--- src/rtl/tick_gen_multi_pkg.sv ---
// Shared encodings and helpers for the multi-channel tick generator.
// Imported by the top level and by the channel module.
package tick_gen_multi_pkg;

   localparam logic MODE_STROBE   = 1'b0;
   localparam logic MODE_SQUARE   = 1'b1;
   localparam int   DEFAULT_DIV_C = 5000;

   // Minimum channel-select width for a given channel count, never below 1.
   function automatic int sel_width(input int num_ch);
      return (num_ch > 1) ? $clog2(num_ch) : 1;
   endfunction

endpackage

--- src/rtl/tick_gen_multi_channel.sv ---
// One divider channel: counter, active/shadow divisor, square-wave toggle and registered outputs.
// A divisor written while running is held in the shadow register until the next wrap.
import tick_gen_multi_pkg::*;

module tick_gen_multi_channel #(
   parameter int CNT_W       = 16,
   parameter int DEFAULT_DIV = DEFAULT_DIV_C
) (
   input  logic             clk,
   input  logic             reset,
   input  logic             en,
   input  logic             mode,
   input  logic             sync_restart,
   input  logic             wr,
   input  logic [CNT_W-1:0] div_data,
   output logic             tick_out,
   output logic             wrap
);

   logic [CNT_W-1:0] cnt_r, cnt_s;
   logic [CNT_W-1:0] div_act_r, div_act_s;
   logic [CNT_W-1:0] shadow_r, shadow_s;
   logic             pend_r, pend_s;
   logic             sq_r, sq_s;
   logic             wrap_r, wrap_s;
   logic             tick_r, tick_s;
   logic             hit_s;

   // Next-state: restart beats disable beats normal counting; a write is layered on top.
   always_comb begin
      cnt_s     = cnt_r;
      div_act_s = div_act_r;
      shadow_s  = shadow_r;
      pend_s    = pend_r;
      sq_s      = sq_r;
      wrap_s    = 1'b0;
      tick_s    = 1'b0;
      hit_s     = (cnt_r == div_act_r);

      if (sync_restart) begin
         cnt_s = {CNT_W{1'b0}};
         sq_s  = 1'b0;
         if (pend_r) begin
            div_act_s = shadow_r;
            pend_s    = 1'b0;
         end else begin
            div_act_s = div_act_r;
         end
      end else if (!en) begin
         cnt_s = {CNT_W{1'b0}};
         sq_s  = 1'b0;
      end else if (hit_s) begin
         cnt_s  = {CNT_W{1'b0}};
         wrap_s = 1'b1;
         sq_s   = ~sq_r;
         if (pend_r) begin
            div_act_s = shadow_r;
            pend_s    = 1'b0;
         end else begin
            div_act_s = div_act_r;
         end
      end else begin
         cnt_s = cnt_r + CNT_W'(1);
      end

      // A write landing on the wrap edge goes to the shadow, so this wrap keeps the old divisor.
      if (wr) begin
         if (en) begin
            shadow_s = div_data;
            pend_s   = 1'b1;
         end else begin
            div_act_s = div_data;
            pend_s    = 1'b0;
         end
      end else begin
         shadow_s = shadow_s;
      end

      case (mode)
         MODE_SQUARE: tick_s = sq_s;
         MODE_STROBE: tick_s = wrap_s;
         default:     tick_s = 1'b0;
      endcase
   end

   // State and output registers.
   always_ff @(posedge clk or posedge reset) begin
      if (reset) begin
         cnt_r     <= {CNT_W{1'b0}};
         div_act_r <= CNT_W'(DEFAULT_DIV);
         shadow_r  <= CNT_W'(DEFAULT_DIV);
         pend_r    <= 1'b0;
         sq_r      <= 1'b0;
         wrap_r    <= 1'b0;
         tick_r    <= 1'b0;
      end else begin
         cnt_r     <= cnt_s;
         div_act_r <= div_act_s;
         shadow_r  <= shadow_s;
         pend_r    <= pend_s;
         sq_r      <= sq_s;
         wrap_r    <= wrap_s;
         tick_r    <= tick_s;
      end
   end

   assign tick_out = tick_r;
   assign wrap     = wrap_r;

endmodule

--- src/rtl/tick_gen_multi.sv ---
// Multi-channel programmable tick / clock-enable generator.
// Top level only decodes the divisor write address and replicates the channel.
import tick_gen_multi_pkg::*;

module tick_gen_multi #(
   parameter int NUM_CH      = 4,
   parameter int CNT_W       = 16,
   parameter int DEFAULT_DIV = DEFAULT_DIV_C,
   parameter int SEL_W       = sel_width(NUM_CH)
) (
   input  logic              clk,
   input  logic              reset,
   input  logic [NUM_CH-1:0] en,
   input  logic [NUM_CH-1:0] mode,
   input  logic              sync_restart,
   input  logic              div_wr,
   input  logic [SEL_W-1:0]  div_sel,
   input  logic [CNT_W-1:0]  div_data,
   output logic [NUM_CH-1:0] tick_out,
   output logic [NUM_CH-1:0] wrap
);

   // Selects at or above NUM_CH match no channel, so such writes vanish.
   for (genvar i = 0; i < NUM_CH; i++) begin : g_ch
      logic wr_s;
      assign wr_s = div_wr && (div_sel == SEL_W'(i));

      tick_gen_multi_channel #(
         .CNT_W       (CNT_W),
         .DEFAULT_DIV (DEFAULT_DIV)
      ) u_ch (
         .clk          (clk),
         .reset        (reset),
         .en           (en[i]),
         .mode         (mode[i]),
         .sync_restart (sync_restart),
         .wr           (wr_s),
         .div_data     (div_data),
         .tick_out     (tick_out[i]),
         .wrap         (wrap[i])
      );
   end

endmodule
--- config.mk ---
export PLATFORM = ihp-sg13g2
export DESIGN_NAME = tick_gen_multi
export DESIGN_NICKNAME = d
export VERILOG_FILES = /design/src/rtl/tick_gen_multi_pkg.sv /design/src/rtl/tick_gen_multi_channel.sv /design/src/rtl/tick_gen_multi.sv
export SDC_FILE = /design/constraint.sdc
export NUM_CORES = 1
export LEC_CHECK = 0
export ABC_AREA = 1
export BUFFER_PORTS_ARGS = -buffer_cell sg13g2_buf_4
export CAP_MARGIN = 20
export CORE_MARGIN = 24
export CORE_UTILIZATION = 40
export CTS_BUF_LIST = sg13g2_buf_16
export CTS_CLUSTER_SIZE = 8
export DETAILED_ROUTE_END_ITERATION = 8
export GPL_ROUTABILITY_DRIVEN = 0
export PLACE_DENSITY_LB_ADDON = 0.1
export SYNTH_ARGS = -nofsm -noshare
export SYNTH_HDL_FRONTEND = slang
export SYNTH_SLANG_ARGS = --single-unit
export TNS_END_PERCENT = 30
--- constraint.sdc ---
create_clock -name clk -period 9.95 [get_ports clk]
set_input_delay 0 -clock clk [delete_from_list [all_inputs] [get_ports clk]]
set_output_delay 0 -clock clk [all_outputs]
set_load 0.1 [all_outputs]
======== Yosys cells after proc, flatten, opt, wreduce, memory -nomap -nowiden ========
Index checks and enable logic that the tools add are counted.
word-level totals
  word-level logic and storage cells ...... 152
  input bits .............................. 30
  register bits after elaboration ......... 208
  output and inout port bits .............. 8
  memories ................................ 0
  bits in writable memories ............... 0
  latch bits .............................. 0
  memory bits (read-only) ................. 0
cells by class
  muxes and demuxes ....................... 84
  shift operators ......................... 0
  equal/unequal tests ..................... 7
  add/sub/neg operators ................... 4
  $lt $le $gt $ge ......................... 0
  divide/modulo/power cells ............... 0
  multipliers ............................. 0
  reduce and logical (&&, ||, !) cells .... 21
  bitwise operators ....................... 8
operators by type and width
  operator                                       number
  two-way mux 16 bit                             36
  adder 16 x 1 -> 16 bit, second input constant  4
  == test 16 bit                                 4
  two-way mux 1 bit                              44
  nonzero test 3 bit                             8
  AND reduction 2 bit                            8
  NOT 1 bit                                      8
  one-hot mux 1 bit (2 select lines)             4
  == test 2 bit, second input constant           2
  logical AND 1 bit                              4
  == test 2 x 1 -> 1 bit, second input constant  1
  zero test 2 bit                                1

======== Depth between registers and ports, before layout ========
Gate-level depths: netlist of run 1.
  depth in word-level cells ............... 6
  mapped depth ............................ 13

======== Hierarchy ========
From an unflattened synthesis of run 1, not the netlist that was laid out.
unflattened totals
  cells, all modules ...................... 1050
  area, all modules ....................... 18011.5 um^2
modules (own cells, without submodules)
  module                                     times used  area each (um^2)  cells an instance  sequential area each (um^2)
  tick_gen_multi_channel (g_ch[1].u_ch ...)  2           4504.8            265                2547.4
  tick_gen_multi_channel (g_ch[0].u_ch ...)  2           4461.0            256                2547.4
  tick_gen_multi                             1           79.8              8                  0.0

======== Worst setup path before layout of run 1 ========
No wires, ideal clock.
  path kind ............................... reg2reg
  start ................................... register g_ch[3].u_ch.cnt_r[0]
  end ..................................... register g_ch[3].u_ch.cnt_r[15]
  setup slack ............................. 8.621 ns
  data arrival time ....................... 1.210 ns
  buffers on the path ..................... 0
  clock period less this slack ............ 1.329 ns
  setup time .............................. 0.119 ns
  cell stages (with the launch flop) ...... 10
  path through ............................ dfrbpq_1 -> nand2_2 -> nor3_2 -> nand4_1 -> nor3_2 -> nand4_1 -> nor3_2 -> nand2_2 -> nand2_2 -> nor2b_2
between the ends
  longest elaborated chain between the ends .. 4
  elaborated cells on any way between the ends .. 5
ends and longest elaborated chain
  item                                                      line                                                        source
  start, declared                                           tick_gen_multi_channel.sv:20                                logic [CNT_W-1:0] cnt_r, cnt_s;
  start signal, assigned                                    tick_gen_multi_channel.sv:89                                cnt_r <= {CNT_W{1'b0}};
  start signal, assigned                                    tick_gen_multi_channel.sv:97                                cnt_r <= cnt_s;
  adder 16 x 1 -> 16 bit or == test 16 bit (tied branches)  tick_gen_multi_channel.sv:63, tick_gen_multi_channel.sv:38
  two-way mux 16 bit (*)                                    tick_gen_multi_channel.sv:52                                end else if (hit_s) begin
  two-way mux 16 bit (*)                                    tick_gen_multi_channel.sv:49                                end else if (!en) begin
  two-way mux 16 bit (*)                                    tick_gen_multi_channel.sv:40                                if (sync_restart) begin
  via g_ch[3].u_ch.cnt_s[15]                                tick_gen_multi_channel.sv:20
Mark *: on every way through the listed nets, which the timed path passes. The rest lies on a longest branch.
A chain may end at the register's enable or synchronous reset.

======== Worst setup path in the final report of run 1 ========
  start ................................... register g_ch[3].u_ch.cnt_r[7]
  end ..................................... register g_ch[3].u_ch.div_act_r[7]
between the ends
  longest elaborated chain between the ends .. 6
ends and longest elaborated chain
  item                    line                          source
  == test 16 bit (*)      tick_gen_multi_channel.sv:38  hit_s = (cnt_r == div_act_r);
  two-way mux 16 bit (*)  tick_gen_multi_channel.sv:52
  two-way mux 16 bit (*)  tick_gen_multi_channel.sv:49
  two-way mux 16 bit (*)  tick_gen_multi_channel.sv:40
  two-way mux 16 bit      tick_gen_multi_channel.sv:68  if (en) begin
  two-way mux 16 bit (*)  tick_gen_multi_channel.sv:67  if (wr) begin
  end signal, assigned    tick_gen_multi_channel.sv:90  div_act_r <= CNT_W'(DEFAULT_DIV);
  end signal, assigned    tick_gen_multi_channel.sv:98  div_act_r <= div_act_s;
  end, declared           tick_gen_multi_channel.sv:21  logic [CNT_W-1:0] div_act_r, div_act_s;
Every way passes the cells marked *; elsewhere a longest branch is shown, timed or not.

==> metrics, run 1 <==
Setup TNS Final 0 ns; internal power 1.85 mW; WP data arrival 1.98 ns; initial antenna violation count 0; Die Height 261 um; Max Cap Violations 0; # nets final 1320; Setup WS pre-CTS 8.07 ns; Worst setup SP type flip-flop; Die X 261 um; Hold EP g_ch[1].u_ch.shadow_r[5]; Max rail drop VDD 2480 uV; first-iteration detailed-routing DRC count 319; total CTS buffers 31; Resize count post-CTS 0; worst-path fanout max 8; routed wl Metal3 15000 um; CP Class flip-flop to flip-flop; critical path's top delay family simple AND/OR/NAND/NOR gates; Die ar. 0.0682 mm2; Initial Util 0.411; row cnt 55; largest net degree at the start of global routing 9; Area Growth Syn to Fin 14.4%; Synth cell types 24; multi-input logic area 0.00695 mm2; n_diodes 0; worst endpoint required time 10.07 ns; Metal2 WL 17300 um; Max Slew Vio Count 0; register-to-register setup slack 8.08 ns; first-pass GRT wire length 51800 um; final worst slack 8.08 ns; clock root buffer buf_16; CP bufs+invs 2; final hold slack 0.0395 ns; Clock Latency Late Sink 0.25 ns; Worst setup EP type flip-flop; Worst Skew 0.00527 ns; max-fanout violation count 0; total wire length 32600 um; min-delay worst type input pin to flip-flop; Core ar. 0.0443 mm2; Total GRT Usage 0.0632; hold depth 3; DP HPWL 24700 um; RSZ-0062 raised after global routing no; most frequent CP cell nand2_1; Reg-to-Reg Start g_ch[3].u_ch.cnt_r[7]; switching share of power 0.176; Flop pwr share 0.594; register bit count reported by yosys 208; fin util 0.470; startpoint of the worst hold path en[1]; R2R depth 13; Syn Std Cell Area 0.0182 mm2; Placed Cells 1236; register area 0.0102 mm2; CP cell instances xor2_1 -> nand2_1 -> nor2_1 -> nand4_1 -> nor3_1 -> nand2_1 -> nand2_1 -> nand2_1 -> nand2_1 -> buf_1 -> buf_1 -> nand2_1 -> o21ai_1; slew of the pin with the lowest slew margin 0.291 ns; Layout Cells excl Fill 1290; Mean Syn Cell Area 15.6 um2; CTS Hold Buffers Added 21; Routed Antenna Nets 0; min cycle time layout 1.87 ns; I/O Buffers 37; First-pass DRT Iterations 4; P_leak 1590 nW; vias in the first global route 8039; relative slew slack 0.884; vias after detailed routing 7613; Slowest cell on crit path dfrbpq_1; Worst path max stage delay 0.21 ns; Clock transition at path regs 0.02 ns; clock sinks 208; Sw Pwr 395 uW; outcome finished, final reports clean; Longest Clk Path Bufs 3; Final Hold Vio Count 0; Worst R2R End g_ch[3].u_ch.div_act_r[7]; share of layout cells above drive strength 1 0.0744; total congestion overflow 0; H-tree depth 2; f_max 536 MHz; PD cells 108 mW/mm2; synthesized net count 1194; Gate power share 0.081; CTS tree built; Metal4 routed WL 295 um; Synth warnings 1; Residual DRC 0; post-synthesis sequential area ratio 0.560; I/O pin cnt 38; fin crit share 0.188; Clk pwr share 0.325; cell count after synthesis 1164; WL per Instance 25.3 um; # setup viols final 0; Fill cells 2582; post-CTS setup buffer count 0; vias per cell 5.90; num tapcells 0
cells in the mapped netlist:
library cell	n	area [um2]
nand4_1	27	294
nand2_1	199	1440
a22oi_1	11	119
nor3_1	59	535
buf_1	58	421
nor3_2	12	196
o21ai_1	103	934
nand3_1	48	435
nor2_1	181	1310
nand2b_1	3	27.2
and2_1	3	27.2
xnor2_1	30	435
nor4_1	5	54.4
mux2_1	3	54.4
a21oi_1	49	445
nor2b_2	4	50.8
nand2_2	9	98.0
xor2_1	24	348
dfrbpq_1	208	10200
or4_1	1	14.5
nor2b_1	12	109
inv_1	112	610
buf_2	2	18.1
nand2b_2	1	14.5
cell families after synthesis:
family | count (synthesis) | synth area share
xor gates and xnor gates | 54 | 0.0431
muxes | 3 | 0.00299
buffers and inverters | 172 | 0.0577
and+or+nand+nor | 564 | 0.254
AOI/OAI and AO/OA | 163 | 0.0824
DFF | 208 | 0.560
how the worst max path moves through the flow:
stage                                from                          to  slack [ns]  cells after the start
CTS                 g_ch[0].u_ch.cnt_r[5]   g_ch[0].u_ch.div_act_r[9]        8.05                     13
floorplan                           reset       g_ch[0].u_ch.cnt_r[0]        6.22                      1
global placement    g_ch[0].u_ch.cnt_r[5]   g_ch[0].u_ch.div_act_r[9]        8.09                     13
global route        g_ch[3].u_ch.cnt_r[7]   g_ch[3].u_ch.div_act_r[4]        7.82                     13
detailed placement  g_ch[0].u_ch.cnt_r[5]  g_ch[0].u_ch.div_act_r[14]        8.07                     13
finish              g_ch[3].u_ch.cnt_r[7]   g_ch[3].u_ch.div_act_r[7]        8.08                     13
cells in the final DEF (no fill, tap or decap), types with 24 or more instances in the layout:
master | netlist | final
nand3_1 | 48 | 48
buf_1 | 58 | 95
nand2_1 | 199 | 199
inv_1 | 112 | 112
nor2_1 | 181 | 181
a21oi_1 | 49 | 49
buf_16 | 0 | 33
nor3_1 | 59 | 59
o21ai_1 | 103 | 103
xor2_1 | 24 | 24
xnor2_1 | 30 | 30
dfrbpq_1 | 208 | 208
nand4_1 | 27 | 27
buf_4 | 0 | 37
worst register-to-register path, stage by stage (launching register included):
cell	delay, ns
dfrbpq_1	0.21
xor2_1	0.12
nand2_1	0.08
nor2_1	0.06
nand4_1	0.09
nor3_1	0.19
nand2_1	0.10
nand2_1	0.06
nand2_1	0.17
nand2_1	0.17
buf_1	0.19
buf_1	0.18
nand2_1	0.08
o21ai_1	0.04
layout make-up:
type / instances / area share
Sequential cell: 208 / 0.489
Multi-Input combinational cell: 784 / 0.334
Timing Repair Buffer: 153 / 0.0754
Clock buffer: 33 / 0.0719
Inverter: 112 / 0.0293
stage by stage:
step	area [um2]	total power [mW]
after floorplan	18200	1.47
after global placement	19000	1.52
after detailed placement	19000	1.52
after CTS	20800	2.26
after global routing	20800	2.32
final	20800	2.25
metal layers:
metal	track usage	up-vias	share of wire
Metal5	0	-	0
Metal4	0	0	0.0090
Metal3	0.108	46	0.46
Metal1	-	4178	-
Metal2	0.148	3389	0.53
sequential cells by signal, indices dropped and copies added (netlist names):
| register | flops |
|---|---|
| g_ch.u_ch.tick_out | 4 |
| g_ch.u_ch.pend_r | 4 |
| g_ch.u_ch.div_act_r | 64 |
| g_ch.u_ch.wrap | 4 |
| g_ch.u_ch.shadow_r | 64 |
| g_ch.u_ch.cnt_r | 64 |
| g_ch.u_ch.sq_r | 4 |
power by group through the flow:
stage / combinational (mW) / clock, mW / sequential [mW]
after floorplan: 0.134 / 0 / 1.34
after global routing: 0.209 / 0.767 / 1.34
after detailed placement: 0.179 / 0 / 1.34
final: 0.182 / 0.730 / 1.33
after CTS: 0.184 / 0.739 / 1.34
after global placement: 0.176 / 0 / 1.34
Note: power is estimated with default switching activity, not from simulation.
==> run 2, diff against run 1 <==
==> constraint.sdc (replaced) <==
create_clock -name clk -period 1.8 [get_ports clk]
set_input_delay 0 -clock clk [delete_from_list [all_inputs] [get_ports clk]]
set_output_delay 0 -clock clk [all_outputs]
set_load 0.1 [all_outputs]
==> run 2 against run 1 <==
  * Critical path type unchanged
  * Cell area rose by 0.56%
  * Largest power group unchanged
  * Non-clock buffer count grew 14
  * First-iteration DRC count is 2.2% higher
  * Clock power increased to 5.5 times the previous value
  * Clock skew barely moved
  * Wire length rose by 1.6%
  * Clock-buffer cell count did not move
  * Power grew to 5.5 times the previous value
  * Sequential share of layout area shrank 0.27 points
==> metrics, run 2 (synthesis gave the netlist of run 1 again) <==
internal power 10.2 mW (+450%); n_diodes 0 (unchanged); switching share of power 0.177 (+0.00122); register-to-register setup slack 0.23 ns (-7.85 ns); WP data arrival 1.70 ns (-0.28 ns); total CTS buffers 31 (unchanged); Die ar. 0.0682 mm2 (unchanged); Metal2 Use GR 0.154 (+0.00591); clock sinks 208 (unchanged); vias per cell 5.93 (+0.54%); first-pass GRT wire length 52500 um (+1.3%); Setup TNS Final 0 ns (unchanged); # nets final 1334 (+1.1%); H-tree depth 2 (unchanged); RSZ-0062 raised after global routing no; num tapcells 0 (unchanged); P_leak 1580 nW (-0.72%); Metal2 WL 17500 um (+0.96%); share of layout cells above drive strength 1 0.0805 (+0.00610); vias in the first global route 8107 (+0.85%); Metal4 Usage GRT 0 (unchanged); f_max 638 MHz (+19%); DP HPWL 24900 um (+0.83%); Final Hold Vio Count 0 (unchanged); Tot Pwr 12.4 mW (+450%); Gate power share 0.082 (about the same); First-pass DRT Iterations 4 (unchanged); gr busiest metal Metal2; Setup WS pre-CTS 0.160 ns (-7.91 ns); Worst setup EP type flip-flop; Metal4 routed WL 616 um (+110%); outcome finished, final reports clean; Core ar. 0.0443 mm2 (unchanged); CP Class flip-flop to flip-flop; fin crit share 0.870 (+0.683); I/O Buffers 37 (unchanged); worst endpoint required time 1.93 ns (-8.14 ns); clock root buffer buf_16; Metal3 Use GR 0.107 (-0.00119); WL per Instance 25.4 um (+0.55%); first-iteration detailed-routing DRC count 326 (+2.2%); Fill cells 2611 (+1.1%); register area 0.0102 mm2 (unchanged); min cycle time layout 1.57 ns (-0.300 ns); initial antenna violation count 0 (unchanged); Clk pwr share 0.325 (about the same); multi-input logic area 0.00696 mm2 (+0.10%); largest net degree at the start of global routing 9 (unchanged); CTS tree built; min-delay worst type input pin to flip-flop; Residual DRC 0 (unchanged); vias after detailed routing 7737 (+1.6%); PD cells 594 mW/mm2 (+450%); Die Height 261 um (unchanged); Routed Antenna Nets 0 (unchanged); Longest Clk Path Bufs 3 (unchanged); Initial Util 0.411 (unchanged); Final Cell Area 0.0209 mm2 (+0.56%); # setup viols final 0 (unchanged); most frequent cells in the layout dfrbpq_1, nand2_1, nor2_1, inv_1, buf_1; Clock Latency Late Sink 0.25 ns (about the same); Total GRT Usage 0.0642 (+0.000974); Worst Skew 0.00525 ns (-0.0000223 ns); commonest non-fill, non-tap cell in the layout dfrbpq_1; Max rail drop VDD 11700 uV (+370%); Placed Instance Area 0.0191 mm2 (+0.66%); Area Growth Syn to Fin 15.1%; slew of the pin with the lowest slew margin 0.294 ns (+0.00289 ns); Max Cap Violations 0 (unchanged); routed wl Metal3 15100 um (+0.32%); I/O pin cnt 38 (unchanged); post-CTS setup buffer count 0 (unchanged); relative slew slack 0.883 (-0.00115); total congestion overflow 0 (unchanged); Max Slew Vio Count 0 (unchanged); total wire length 33200 um (+1.6%); final worst slack 0.233 ns (-7.85 ns); Worst setup SP type flip-flop; max-fanout violation count 0 (unchanged); row cnt 55 (unchanged); fin util 0.472 (+0.00262); biggest regs g_ch.u_ch.cnt_r x64, g_ch.u_ch.div_act_r x64, g_ch.u_ch.shadow_r x64; Die X 261 um (unchanged); Sw Pwr 2.20 mW (+460%); Clock transition at path regs 0.02 ns (about the same); worst-path fanout max 5 (-3); Flop pwr share 0.593 (about the same)
-- run 2: cell types whose count changed in the layout (fill, tap and decap cells not counted), sizes merged --
| cell | previous run | this run |
|---|---|---|
| buf | 165 | 180 |
| dlygate4sd3 | 21 | 20 |
-- run 2: metrics by stage --
step                hold WS [ns]  instances
floorplan                 0.0763       1164
global placement           0.159       1251
detailed placement         0.160       1251
CTS                      0.00513       1304
global route              0.0163       1304
finish                    0.0236       1304
-- run 2: critical path: stages, from the launching register on --
cell and delay [ns]:
dfrbpq_1 0.23, nand2_2 0.09, nor3_2 0.13, nand4_1 0.20, nor3_2 0.18, nand4_1 0.22
nor3_2 0.20, nand2_2 0.09, nand2_2 0.04, nor2b_2 0.09
-- run 2: per-layer routing --
layer   vias up  part of all wire
Metal1     4216                 -
Metal2     3457              0.53
Metal3       64              0.45
Metal4        0             0.019
Metal5        -                 0
-- run 2: final timing paths --
kind                                                 from                         to  cells after the start
worst min register to register  g_ch[1].u_ch.shadow_r[15]  g_ch[1].u_ch.shadow_r[15]                      2
worst min-delay path                                en[2]        g_ch[2].u_ch.pend_r                      3
min in group asynchronous                           reset   g_ch[3].u_ch.shadow_r[8]                      3
worst max register to register      g_ch[3].u_ch.cnt_r[0]     g_ch[3].u_ch.cnt_r[15]                      9
max in group asynchronous                           reset  g_ch[1].u_ch.shadow_r[12]                      5
worst max-delay path                g_ch[3].u_ch.cnt_r[0]     g_ch[3].u_ch.cnt_r[15]                      9
-- run 2: cell type report --
type | count | area share
inverter | 112 | 0.0294
multi-input combinational | 784 | 0.332
clock buffer | 33 | 0.0715
sequential | 208 | 0.487
timing repair buffer | 167 | 0.0799
-- run 2: power groups by stage --
stage / clock network, mW / registers [mW] / logic [mW]
floorplan: 0 / 7.33 / 0.741
global placement: 0 / 7.43 / 0.978
CTS: 4.09 / 7.38 / 1.02
detailed placement: 0 / 7.43 / 0.989
finish: 4.05 / 7.37 / 1.02
global route: 4.26 / 7.43 / 1.16
-- run 2: repair_timing --
item,in CTS,in global routing
hold buffers,20,0
endpoints found under the hold margin,36,0
endpoints found under the setup margin,0,10
gates resized for setup,0,2
==> run 3, diff against run 2 <==
--- a/config.mk
+++ b/config.mk
@@ -5,7 +5,6 @@
 export SDC_FILE = /design/constraint.sdc
 export NUM_CORES = 1
 export LEC_CHECK = 0
-export ABC_AREA = 1
 export BUFFER_PORTS_ARGS = -buffer_cell sg13g2_buf_4
 export CAP_MARGIN = 20
 export CORE_MARGIN = 24
==> run 3 against run 2 <==
  * Clock power is essentially flat
  * Cell count shrank 16%
  * Die area grew 2.0%
  * Flip-flop and latch count is the same
  * Worst setup slack lost 0.019 ns
  * Via count shrank 11%
  * Utilization shrank 2.1 points
  * Sequential share of layout area grew 0.82 points
  * Power shrank 0.58%
  * Combinational power shrank 8%
  * Clock-buffer cell count is the same
  * Wire length shrank 4.1%
==> metrics, run 3 <==
f_max 631 MHz (-1.2%); commonest cells in the netlist dfrbpq_1, nor2_1, nand2_1; worst endpoint required time 1.93 ns (about the same); vias after detailed routing 6856 (-11%); Synth warnings 1 (unchanged); # nets final 1125 (-16%); Residual DRC 0 (unchanged); outcome finished, final reports clean; vias in the first global route 7348 (-9.4%); Worst R2R End g_ch[2].u_ch.tick_out; fin crit share 0.881 (+0.0105); Total GRT Usage 0.0608 (-0.00334); clock sinks 208 (unchanged); Syn Std Cell Area 0.0186 mm2 (+2.4%); P_leak 1700 nW (+7.5%); vias per cell 6.26 (+5.5%); initial antenna violation count 0 (unchanged); RSZ-0062 raised after global routing no; min cycle time layout 1.59 ns (+0.0189 ns); share of layout cells above drive strength 1 0.121 (+0.0409); fin util 0.451 (-0.0212); I/O Buffers 37 (unchanged); Hold EP g_ch[3].u_ch.wrap; commonest non-fill, non-tap cell in the layout dfrbpq_1; H-tree depth 2 (unchanged); min-delay worst type input pin to flip-flop; startpoint of the worst hold path en[3]; biggest regs g_ch.u_ch.cnt_r x64, g_ch.u_ch.div_act_r x64, g_ch.u_ch.shadow_r x64; WL per Instance 29.0 um (+14%); Clock Latency Late Sink 0.25 ns (about the same); hold depth 3 (unchanged); Area Growth Syn to Fin 10.5%; R2R depth 7 (-2); Max rail drop VDD 21600 uV (+85%); Die Height 264 um (+0.97%); Max Cap Violations 0 (unchanged); Die X 264 um (+0.97%); first-pass GRT wire length 49400 um (-5.8%); Worst setup EP type flip-flop; Final Hold Vio Count 0 (unchanged); Layout Cells excl Fill 1095 (-16%); WP data arrival 1.71 ns (about the same); Worst Skew 0.00492 ns (-0.000323 ns); Fill cells 2641 (+1.1%); final hold slack 0.0269 ns (+0.00331 ns); worst-path fanout max 5 (unchanged); num tapcells 0 (unchanged); slew of the pin with the lowest slew margin 0.313 ns (+0.0191 ns); Synth cell types 31 (+29%); Core ar. 0.0456 mm2 (+3.0%); n_diodes 0 (unchanged); Clock transition at path regs 0.02 ns (about the same); Routed Antenna Nets 0 (unchanged); Yosys top cell by area dfrbpq_1; clock root buffer buf_16; top cells by area, synth dfrbpq_1, xor2_1, xnor2_1; register-to-register setup slack 0.21 ns (-0.02 ns); max-fanout violation count 0 (unchanged); CP Launch Point g_ch[2].u_ch.cnt_r[1]; largest net degree at the start of global routing 9 (unchanged); Reg-to-Reg Start g_ch[2].u_ch.cnt_r[1]; Max Slew Vio Count 0 (unchanged); total congestion overflow 0 (unchanged); relative slew slack 0.875 (-0.00761); Tot Pwr 12.4 mW (-0.58%); Die ar. 0.0696 mm2 (+2.0%); cell count after synthesis 982 (-16%); post-synthesis sequential area ratio 0.547 (-0.0130); CTS tree built; most frequent cells in the layout dfrbpq_1, buf_1, nor2_1, nand2_1, xor2_1; Worst setup SP type flip-flop; Mean Syn Cell Area 19.0 um2 (+21%); synthesized net count 1012 (-15%); I/O pin cnt 38 (unchanged); PD cells 601 mW/mm2 (+1.1%); row cnt 56 (+1.8%); most frequent cell after synthesis dfrbpq_1; CP Class flip-flop to flip-flop; top cell type's share of synthesized area 0.547 (-0.0130); predominant post-synthesis flop cell dfrbpq_1; Placed Cells 1036 (-17%); DP HPWL 22800 um (-8.4%); First-pass DRT Iterations 4 (unchanged); # setup viols final 0 (unchanged); Initial Util 0.408 (-0.00228); total wire length 31800 um (-4.1%); total CTS buffers 31 (unchanged); Setup TNS Final 0 ns (unchanged); Longest Clk Path Bufs 3 (unchanged); register bit count reported by yosys 208 (unchanged); first-iteration detailed-routing DRC count 338 (+3.7%)
run 3: cell count changes after synthesis, sizes merged, moves of 18 or more:
cell	change
nor2	-86
nand3	-34
buf	+32
xor2	+60
nand2b	+64
a21oi	+21
xnor2	+18
a22oi	+51
nor3	-67
nand2	-122
o21ai	-44
inv	-90
run 3: worst max path at each step:
stage | end | cells past startpoint | slack (ns)
finish | g_ch[2].u_ch.tick_out | 7 | 0.21
global route | g_ch[2].u_ch.div_act_r[2] | 8 | 0.05
CTS | g_ch[2].u_ch.tick_out | 7 | 0.19
detailed placement | g_ch[2].u_ch.div_act_r[2] | 8 | 0.22
global placement | g_ch[0].u_ch.div_act_r[6] | 8 | 0.25
floorplan | g_ch[3].u_ch.cnt_r[15] | 10 | 0.49
run 3: layer usage:
layer   vias to the layer above  wire [um]  track usage  share of wire
Metal2                     3150      16800        0.146           0.53
Metal5                        -          0            0              0
Metal1                     3666          -            -              -
Metal4                        0        340            0          0.011
Metal3                       40      14600        0.102           0.46
run 3: logic make-up (layout without fill, tap and decap cells):
family | after synthesis | in the layout | share of synthesized area
AND/OR/NAND/NOR | 325 | 325 | 0.150
flip-flops | 208 | 208 | 0.547
AO/OA/AOI/OAI | 192 | 192 | 0.111
XOR/XNOR | 132 | 132 | 0.103
buffers and inverters | 114 | 227 | 0.0780
multiplexers | 11 | 11 | 0.0107
run 3: where the power goes:
group | internal [mW] | switching, mW | total [mW]
Clock | 2.67 | 1.36 | 4.03
Sequential | 7.09 | 0.304 | 7.40
Combinational | 0.473 | 0.467 | 0.939
Total | 10.2 | 2.13 | 12.4
run 3: worst max-delay path, stage by stage (launching register included):
cell           delay (ns)
dfrbpq_1             0.22
xor2_1               0.12
nor4_1               0.19
nand4_1              0.20
buf_1                0.19
xnor2_1              0.12
nor2_1               0.06
dlygate4sd3_1        0.37
run 3: area by class of cell:
class	instances	area, um2	area share
repair buffers	172	1790	0.0870
inverters	22	125	0.00608
multi-input cells	660	6980	0.339
clock buffers	33	1500	0.0727
flip-flops and latches	208	10200	0.495
run 3: timing repair:
item,4_1_cts,5_1_grt
resized for setup,0,0
endpoints found under the hold margin,62,0
setup buffers,0,0
hold buffers,26,0
run 3: metrics by stage:
stage          setup slack [ns]  area (um2)
2_1_floorplan             0.487       18600
3_3_place_gp              0.250       18700
3_5_place_dp              0.216       18700
4_1_cts                   0.195       20600
5_1_grt                  0.0500       20600
6_report                  0.215       20600
